## src/rtl/shift_pkg.sv

```systemverilog
// Shared widths, direction encodings and the packed shift-command layout.
// No logic; constants and types only.
// Used by the shifter, the command FIFO and the queue top.
package shift_pkg;

    localparam int W     = 8;
    localparam int NW    = 3;
    localparam int CMD_W = W + 1 + NW;

    localparam logic SHIFT_LEFT  = 1'b0;
    localparam logic SHIFT_RIGHT = 1'b1;

    typedef struct packed {
        logic [W-1:0]  a;
        logic          d;
        logic [NW-1:0] n;
    } cmd_t;

endpackage

```

## src/rtl/shift.sv

```systemverilog
// Logical barrel shifter, zero fill, left or right by 0..2**NW-1.
// Latency: combinational.
// Backpressure: none, pure function of its inputs.
module shift
    import shift_pkg::*;
(
    input  logic [W-1:0]  a_i,
    input  logic          d_i,
    input  logic [NW-1:0] n_i,
    output logic [W-1:0]  x_o
);

    always_comb begin
        if (d_i == SHIFT_RIGHT) begin
            x_o = a_i >> n_i;
        end else begin
            x_o = a_i << n_i;
        end
    end

endmodule

```

## src/rtl/shift_cmd_fifo.sv

```systemverilog
// Circular command FIFO with occupancy count; head entry is always visible.
// Latency: a push is visible at the head after one edge.
// Backpressure: caller must not push when full nor pop when empty.
module shift_cmd_fifo
    import shift_pkg::*;
#(
    parameter int DEPTH = 4,
    parameter int DW    = CMD_W
) (
    input  logic                     clk,
    input  logic                     rst_n,
    input  logic                     push_i,
    input  logic [DW-1:0]            push_dat_i,
    input  logic                     pop_i,
    output logic [DW-1:0]            head_dat_o,
    output logic [$clog2(DEPTH):0]   count_o,
    output logic                     empty_o
);

    localparam int AW = $clog2(DEPTH);

    logic [DW-1:0] mem_q [DEPTH];
    logic [AW-1:0] wr_ptr_q, wr_ptr_d;
    logic [AW-1:0] rd_ptr_q, rd_ptr_d;
    logic [AW:0]   count_q, count_d;

    // Pointers wrap naturally since DEPTH is a power of two.
    always_comb begin
        wr_ptr_d = wr_ptr_q;
        rd_ptr_d = rd_ptr_q;
        count_d  = count_q;
        if (push_i) begin
            wr_ptr_d = wr_ptr_q + 1'b1;
        end
        if (pop_i) begin
            rd_ptr_d = rd_ptr_q + 1'b1;
        end
        case ({push_i, pop_i})
            2'b10:   count_d = count_q + 1'b1;
            2'b01:   count_d = count_q - 1'b1;
            default: count_d = count_q;
        endcase
    end

    always_ff @(posedge clk or negedge rst_n) begin
        if (!rst_n) begin
            wr_ptr_q <= '0;
            rd_ptr_q <= '0;
            count_q  <= '0;
            for (int i = 0; i < DEPTH; i++) begin
                mem_q[i] <= '0;
            end
        end else begin
            wr_ptr_q <= wr_ptr_d;
            rd_ptr_q <= rd_ptr_d;
            count_q  <= count_d;
            if (push_i) begin
                mem_q[wr_ptr_q] <= push_dat_i;
            end
        end
    end

    assign head_dat_o = mem_q[rd_ptr_q];
    assign count_o    = count_q;
    assign empty_o    = (count_q == '0);

endmodule

```

## src/rtl/shift_cmd_queue.sv

```systemverilog
// Queued shifter: FIFO of commands, shifter on the head, registered valid/ready result.
// Latency: push at edge t into an empty queue gives out_valid after edge t+1; 1 cmd/cycle.
// Backpressure: in_ready = !full from registered count; result held while !out_ready.
// Optional SHIFT_LEVEL_EN adds the `level` occupancy port.
module shift_cmd_queue
    import shift_pkg::*;
#(
    parameter int DEPTH = 4
) (
    input  logic                    clk,
    input  logic                    rst_n,
    input  logic                    in_valid,
    output logic                    in_ready,
    input  logic [W-1:0]            in_a,
    input  logic                    in_d,
    input  logic [NW-1:0]           in_n,
    output logic                    out_valid,
    input  logic                    out_ready,
    output logic [W-1:0]            out_x
`ifdef SHIFT_LEVEL_EN
    ,
    output logic [$clog2(DEPTH):0]  level
`endif
);

    cmd_t                   push_cmd;
    cmd_t                   head_cmd;
    logic                   push;
    logic                   ld;
    logic                   full;
    logic                   empty;
    logic [$clog2(DEPTH):0] count;
    logic [W-1:0]           shift_x;
    logic                   out_valid_q, out_valid_d;
    logic [W-1:0]           out_x_q, out_x_d;

    assign push_cmd = '{a: in_a, d: in_d, n: in_n};
    assign full     = (count == ($clog2(DEPTH)+1)'(DEPTH));
    assign in_ready = !full;
    assign push     = in_valid && !full;
    assign ld       = !empty && (!out_valid_q || out_ready);

    shift_cmd_fifo #(
        .DEPTH (DEPTH),
        .DW    (CMD_W)
    ) u_fifo (
        .clk        (clk),
        .rst_n      (rst_n),
        .push_i     (push),
        .push_dat_i (push_cmd),
        .pop_i      (ld),
        .head_dat_o (head_cmd),
        .count_o    (count),
        .empty_o    (empty)
    );

    shift u_shift (
        .a_i (head_cmd.a),
        .d_i (head_cmd.d),
        .n_i (head_cmd.n),
        .x_o (shift_x)
    );

    always_comb begin
        out_valid_d = out_valid_q;
        out_x_d     = out_x_q;
        if (ld) begin
            out_valid_d = 1'b1;
            out_x_d     = shift_x;
        end else if (out_valid_q && out_ready) begin
            out_valid_d = 1'b0;
        end
    end

    always_ff @(posedge clk or negedge rst_n) begin
        if (!rst_n) begin
            out_valid_q <= 1'b0;
            out_x_q     <= '0;
        end else begin
            out_valid_q <= out_valid_d;
            out_x_q     <= out_x_d;
        end
    end

    assign out_valid = out_valid_q;
    assign out_x     = out_x_q;

`ifdef SHIFT_LEVEL_EN
    assign level = count;
`endif

endmodule

```

## config.mk

```make
export PLATFORM = asap7
export DESIGN_NAME = shift_cmd_queue
export DESIGN_NICKNAME = d
export VERILOG_FILES = /design/src/rtl/shift_pkg.sv /design/src/rtl/shift.sv /design/src/rtl/shift_cmd_fifo.sv /design/src/rtl/shift_cmd_queue.sv
export SDC_FILE = /design/constraint.sdc
export NUM_CORES = 1
export LEC_CHECK = 0
export ABC_AREA = 1
export BUFFER_PORTS_ARGS = -buffer_cell BUFx2_ASAP7_75t_R
export CAP_MARGIN = 30
export CORE_MARGIN = 2
export CORE_UTILIZATION = 45
export CORNER = BC
export DETAILED_ROUTE_END_ITERATION = 8
export PLACE_DENSITY = 0.73
export SYNTH_ARGS = -nofsm -noshare
export SYNTH_HDL_FRONTEND = slang
export SYNTH_SLANG_ARGS = --single-unit
```

## constraint.sdc

```tcl
# times in ps, capacitances in fF
create_clock -name clk -period 260 [get_ports clk]
set_clock_uncertainty 20 [all_clocks]
set_input_delay 78 -clock clk [delete_from_list [all_inputs] [get_ports clk]]
set_output_delay 78 -clock clk [all_outputs]
set_load 1 [all_outputs]
```

==> impl_results.md, run 1 <==
* TritonCTS clock tree: built
* Hold_buf cts at 0
* Fmax at 3997 MHz
* Worst path cell trace: AND2x2 > NAND2x2 > BUFx2
* Slew HR at 74.50%
* Synth Warn # at 1
* Fraction of layout cells with a size suffix above 1 at 25.10%
* Max-Cap Viols at 0
* Root Buffer: BUFx4
* FF+latch count, synth at 64
* Worst skew pair latency at 46 ps
* Grt ovf at 0
* Die Y at 15.41 um
* Cell count along the critical path at 3
* Final Hold Viols at 0
* Avg WL per Cell at 1.677 um
* DRT iter0 DRCs at 148
* PortBufs at 25
* Clock Pin Slew Worst Setup and Hold Paths at 15 ps
* Yosys cell types at 28
* Worst endpoint required time at 162 ps
* Crit end category: output port
* FFs w/ async S/R, synth at 100.0%
* Top delay family on crit path: flip-flops
* Commonest cells post-synth: NOR2x1, NAND2x1, DFFASRHQNx1
* Largest net degree at the start of global routing at 26
* RSZ-0062 raised after global routing: false
* M4 Usage GRT at 2.049%
* Residual DRC at 0
* Routed wire length at 993 um
* First-pass DRT Iterations at 4
* # diodes at 0
* CTS Buf Count at 9
* H-tree level count at 3
* Die Wd at 15.41 um
* Crit path kind: reg -> out
* Cell Rows at 41
* Slew @ Worst Pin at 81.61 ps
* Total die area at 237.4 um^2
* M2 Use GR at 12.00%
* M3 Track Usage GR at 9.893%
* CTS resizes at 0
* CP startpoint kind: register
* Core Area at 125.5 um^2
* Mean Syn Cell Area at 0.1415 um^2
* HP Class: in -> async
* CP max stage cell: DFFASRHQNx1
* Largest cells by area after synthesis: DFFASRHQNx1, NOR2x1, NAND2x1
* Vias at 3692
* Ports at 26
* Final Slew Violations at 0
* Hold slack at 20.07 ps
* Number of global-route vias before repair at 3398
* All-layer global routing usage at 5.184%
* Gate Count Post-Synth at 414
* Post-Syn Area at 58.58 um^2
* Worst R2R End: out_x[6]
* DP Area at 64.94 um^2
* Area Growth Syn to Fin at 13.04%
* Critical Path AT at 152 ps
* Clk buf depth at 2
* Global-route wire length before repair at 1.646 mm
* CTS sink cnt at 64
* DR vias/cell at 6.236
* Reg area at 24.26 um^2
* Seq/Total Area, Yosys at 41.41%
* Final Setup Violations at 0
* Fill cell count at 652
* R2R depth at 8
* Final ANT Viol Nets at 0
* Multi-input logic area at 30.68 um^2
* Area leader, netlist: DFFASRHQNx1
* Most used DFF post-synth: DFFASRHQNx1
* Crit-path max cell delay at 50 ps
* Final GP Congestion at 0.5680
* Final period utilization at 96.24%
* Non-filler instance count after layout at 592
* Post-Route Setup TNS at 0 ps
* Post-CTS setup buffer count at 0
* Critical R2R Launch: u_fifo.rd_ptr_q[0]
* FF-to-FF setup slack at 11 ps
* Design Area, Final at 66.22 um^2
* CP bufs+invs at 1
* Cell count after placement at 578
* Min Tclk post-route at 250.2 ps
* Initial Utilization at 46.67%
* Top-count cell post-synth: NOR2x1
* Nets@finish at 523
* Status: completed
* DP Wirelength at 753 um
* Top-area cell type share of the netlist area at 41.41%
* Max Fanout on Critical Path at 4
* Gr busiest metal: M2
[final cells by class]
type	count	area share (%)
multi-input cells	302	46.32
flip-flops and latches	64	36.64
repair buffers	39	5.306
tie cells	64	4.227
well taps	82	3.611
inverters	27	1.959
clock buffers	13	1.827
clock inverters	1	0.1101
[cells in the final DEF (no fill, tap or decap), drive strengths merged, types with 3 or more instances in the layout]
cell       count
OR2            3
AND3           5
AOI211         3
OAI22          4
NOR2          84
NAND3          4
NAND2         73
AND2           5
AO21           8
DFFASRHQN     64
XOR2           6
OAI21         42
OA21          46
BUF           52
INV           28
TIEHI         64
AOI21         17
[routing by layer]
layer,vias up,routed length (um)
M7,-,0
M6,0,0
M5,0,24
M4,23,70
M3,150,482
M2,2064,416
M1,1455,-
[flip-flops by register name, indices dropped and copies added, names as in the netlist]
register / count
u_fifo.wr_ptr_q: 2
out_x: 8
out_valid: 1
u_fifo.rd_ptr_q: 2
u_fifo.mem_q: 48
u_fifo.count_o: 3
[logic make-up after synthesis]
| logic type | synth area share, % |
|---|---|
| compound gates | 23.07 |
| flops | 41.41 |
| xor+xnor | 1.916 |
| simple gates | 27.38 |
| other cells | 0.07466 |
| buf+inv | 6.147 |
[metrics by stage]
stage | setup WS (ps) | utilization [%]
floorplan | 30.95 | -
global placement | 16.84 | 51.73
detailed placement | 14.89 | 51.73
CTS | 8.686 | 52.75
global route | 2.499 | 52.75
finish | 9.782 | 52.75
[worst max path at each step]
stage	startpoint	to	slack, ps
3_5_place_dp	u_fifo.rd_ptr_q[0]	out_x[7]	15
2_1_floorplan	u_fifo.rd_ptr_q[1]	out_x[7]	31
4_1_cts	u_fifo.count_o[0]	in_ready	9
3_3_place_gp	u_fifo.rd_ptr_q[1]	out_x[4]	17
6_report	u_fifo.count_o[0]	in_ready	10
5_1_grt	u_fifo.count_o[0]	in_ready	2
Power of run 1 is not shown: default switching activity piles up to over one toggle a cycle in this logic, so the estimate is an artifact.
==> run 2, diff against run 1 <==
- CORE_MARGIN: 2 -> unset
- GPL_TIMING_DRIVEN: unset -> 0
==> impl_results.md, run 2 (synthesis gave the netlist of run 1 again) <==
* Pre-CTS WS at 11.89 ps
* Final Setup Violations at 0
* Fill cell count at 684
* Status: completed
* Grt ovf at 0
* DP Wirelength at 767.7 um
* CP startpoint kind: register
* Root Buffer: BUFx4
* Final GP Congestion at 0.5389
* DRT iter0 DRCs at 43
* Final Hold Viols at 0
* First-pass DRT Iterations at 3
* R2R depth at 10
* Worst endpoint required time at 162 ps
* Crit path kind: reg -> out
* Die Wd at 13.41 um
* M4 Usage GRT at 3.054%
* Ports at 26
* H-tree level count at 3
* Gr busiest metal: M2
* Post-Route Setup TNS at 0 ps
* Commonest cells after routing, fill and taps aside: NOR2x1, NAND2x1, DFFASRHQNx1, TIEHIx1, OA21x2
* Fmax at 3970 MHz
* Max reg flops at 48
* DR vias/cell at 6.267
* Critical R2R Launch: u_fifo.rd_ptr_q[1]
* Worst R2R End: out_x[1]
* TritonCTS clock tree: built
* Avg WL per Cell at 1.782 um
* # diodes at 0
* Area Growth Syn to Fin at 15.83%
* Critical Path AT at 154 ps
* Global-route wire length before repair at 1.765 mm
* Cell Rows at 41
* Core Area at 125.5 um^2
* FF-to-FF setup slack at 10 ps
* Setup ws final at 8.117 ps
* Routed wire length at 1.073 mm
* CTS Buf Count at 9
* M2 Use GR at 17.13%
* Number of global-route vias before repair at 3655
* Clk buf depth at 2
* Die Y at 13.41 um
* Residual DRC at 0
* Nets@finish at 531
* CTS sink cnt at 64
* Commonest non-fill, non-tap cell in the layout: NOR2x1
* Largest net degree at the start of global routing at 65
* CTS resizes at 0
* Vias at 3773
* Worst skew pair latency at 48 ps
* M3 Track Usage GR at 16.63%
* HP Class: in -> async
* Slew HR at 72.82%
* Crit end category: output port
* Final period utilization at 96.88%
* PortBufs at 25
* Max Fanout on Critical Path at 4
* All-layer global routing usage at 7.878%
* Final ANT Viol Nets at 0
* Initial Utilization at 46.67%
* Fraction of layout cells with a size suffix above 1 at 26.54%
* RSZ-0062 raised after global routing: false
* Max-Cap Viols at 0
* Total die area at 179.8 um^2
* Most flop-heavy register: u_fifo.mem_q
* Clock Pin Slew Worst Setup and Hold Paths at 16 ps
* Final Slew Violations at 0
* Min Tclk post-route at 251.9 ps
* Slew @ Worst Pin at 86.99 ps
* Hold_buf cts at 0
[run 2: changes by cell type in the layout (fill, tap and decap cells not counted), moves of 2 or more]
cell / previous run / this run
BUFx2: 29 / 32
BUFx4f: 0 / 4
BUFx6f: 8 / 6
BUFx3: 6 / 4
BUFx12: 0 / 2
[run 2: layer usage]
| metal | routed length (um) | vias to the layer above |
|---|---|---|
| M2 | 399 | 2099 |
| M4 | 94 | 19 |
| M5 | 20 | 0 |
| M7 | 0 | - |
| M3 | 558 | 182 |
| M1 | - | 1473 |
| M6 | 0 | 0 |
[run 2: critical path, cell delays in order (launching register included)]
cell and delay [ps]:
DFFASRHQNx1 51, AND2x2 28, NAND2x2 12, BUFx2 15
[run 2: area by class of cell]
cell class	count	area, um^2	area share [%]
clock inverter	3	0.2624	0.3868
multi-input combinational	302	30.68	45.21
tie	64	2.799	4.125
timing repair buffer	27	2.231	3.287
buffer	20	2.304	3.395
inverter	27	1.298	1.912
tap	82	2.391	3.524
sequential	64	24.26	35.75
clock buffer	13	1.633	2.407
[run 2: worst max-delay path by stage]
stage,from,endpoint,slack (ps),cells after the start
final,u_fifo.count_o[0],in_ready,8,3
after global routing,u_fifo.count_o[0],in_ready,0.8,3
after CTS,u_fifo.count_o[0],in_ready,6,3
after detailed placement,u_fifo.rd_ptr_q[1],out_x[6],12,11
after global placement,u_fifo.rd_ptr_q[1],out_x[1],14,10
after floorplan,u_fifo.rd_ptr_q[1],out_x[7],31,10
[run 2: stage by stage]
stage	hold WS [ps]	util [%]	cells	instance area, um^2
final	19.56	54.05	602	67.86
after global routing	18.83	54.05	602	67.86
after CTS	25.06	53.73	600	67.45
after detailed placement	27.62	52.22	584	65.55
after global placement	27.69	52.22	584	65.55
after floorplan	26.17	-	477	61.34
[run 2: what timing repair did]
action	CTS	global route
endpoints found under the setup margin	0	2
setup buffers	0	1
hold endpoints to repair	0	0
Power of run 2 is left out for the same reason.
==> run 3, diff against run 2 <==
- CTS_BUF_LIST: unset -> BUFx2_ASAP7_75t_R
- GPL_TIMING_DRIVEN: 0 -> unset
==> impl_results.md, run 3 (synthesis gave the netlist of run 1 again) <==
* Status: completed
* Worst skew pair latency at 48 ps
* HP Class: in -> async
* Worst endpoint required time at 275 ps
* Final Slew Violations at 0
* # diodes at 0
* Worst R2R End: out_x[4]
* PortBufs at 25
* Fmax at 3968 MHz
* Total die area at 179.8 um^2
* Final Setup Violations at 0
* Max Fanout on Critical Path at 21
* DRT iter0 DRCs at 49
* Residual DRC at 0
* M4 Wirelength at 61 um
* Clock Pin Slew Worst Setup and Hold Paths at 29 ps
* Die Wd at 13.41 um
* Multi-input logic area at 30.73 um^2
* RSZ-0062 raised after global routing: false
* Max reg flops at 48
* Grt ovf at 0
* Largest net degree at the start of global routing at 25
* Critical Path AT at 267 ps
* Pre-CTS WS at 6.436 ps
* Avg WL per Cell at 1.673 um
* Initial Utilization at 46.67%
* DR vias/cell at 6.192
* Hold_buf cts at 0
* Final Hold Viols at 0
* CTS Buf Count at 9
* Crit path kind: reg -> reg
* Slew @ Worst Pin at 69.32 ps
* H-tree level count at 3
* Post-Route Setup TNS at 0 ps
* Cell Rows at 41
* Critical path origin: u_fifo.rd_ptr_q[1]
* FF-to-FF setup slack at 8 ps
* Final ANT Viol Nets at 0
* Commonest cells after routing, fill and taps aside: NOR2x1, NAND2x1, DFFASRHQNx1, TIEHIx1, OA21x2
* CTS sink cnt at 64
* Fraction of layout cells with a size suffix above 1 at 26.11%
* Routed wire length at 1.002 mm
* Ports at 26
* Most flop-heavy register: u_fifo.mem_q
* Number of global-route vias before repair at 3541
* Area Growth Syn to Fin at 13.96%
* Clk buf depth at 2
* CP endpoint: out_x[4]
* WL M2 at 411 um
* Global-route wire length before repair at 1.700 mm
* All-layer global routing usage at 7.379%
* Slew HR at 78.34%
* Vias at 3709
* CP startpoint kind: register
* DP Wirelength at 728.7 um
* TritonCTS clock tree: built
* R2R depth at 10
* Min Tclk post-route at 252.0 ps
* Core Area at 125.5 um^2
* Setup ws final at 7.987 ps
* Final GP Congestion at 0.5389
* Final period utilization at 96.93%
* Reg area at 24.26 um^2
* Die Y at 13.41 um
* Max-Cap Viols at 0
* Root Buffer: BUFx2
* Nets@finish at 528
* Crit end category: register
* Critical R2R Launch: u_fifo.rd_ptr_q[1]
* DR WL M3 at 508 um
* Commonest non-fill, non-tap cell in the layout: NOR2x1
* Fill cell count at 661
* First-pass DRT Iterations at 3
-- run 3: timing repair --
action                                  4_1_cts  5_1_grt
endpoints found under the setup margin        0        8
gates resized for setup                       0        4
setup buffers                                 0        4
-- run 3: cell type report --
cell class	count	area share (%)
tap	82	3.582
clock buffer	9	0.9827
tie	64	4.193
timing repair buffer	44	6.049
clock inverter	7	0.8736
multi-input combinational	302	46.04
sequential	64	36.34
inverter	27	1.944
-- run 3: critical path, stage by stage, from the launching register on --
cell,delay (ps)
DFFASRHQNx1,53
BUFx5,33
OAI21x1,21
NOR2x1,15
NOR2x2,21
NAND2x1,15
NAND2x1,18
NOR2x1,11
NOR2x1,11
AOI21x1,8
AOI21x1,9
-- run 3: through the flow --
stage               area (um^2)  hold WS (ps)  std cells  util (%)
global route              66.76         12.67        599     53.18
finish                    66.76         14.81        599     53.18
floorplan                 61.34         26.17        477         -
CTS                       66.27         14.75        595     52.79
global placement          65.03         27.54        579     51.80
detailed placement        65.03         27.54        579     51.80
-- run 3: how the worst min path moves through the flow --
stage                    start                to  slack, ps  depth (start not counted)
2_1_floorplan  u_fifo.mem_q[3]   u_fifo.mem_q[3]         26                          2
3_3_place_gp          out_x[2]          out_x[2]         28                          3
3_5_place_dp   u_fifo.mem_q[3]   u_fifo.mem_q[3]         28                          2
4_1_cts                  rst_n  u_fifo.mem_q[22]         15                          1
5_1_grt                  rst_n  u_fifo.mem_q[10]         13                          1
6_report                 rst_n  u_fifo.mem_q[10]         15                          1
-- run 3: metal layers --
layer | track usage [%] | vias up | part of all wire (%)
M4 | 2.363 | 23 | 6.1
M1 | - | 1467 | -
M2 | 17.37 | 2086 | 41
M3 | 14.52 | 133 | 51
M7 | 0 | - | 0
M5 | 2.026 | 0 | 2.0
M6 | 0 | 0 | 0
Power of run 3 is left out for the same reason.
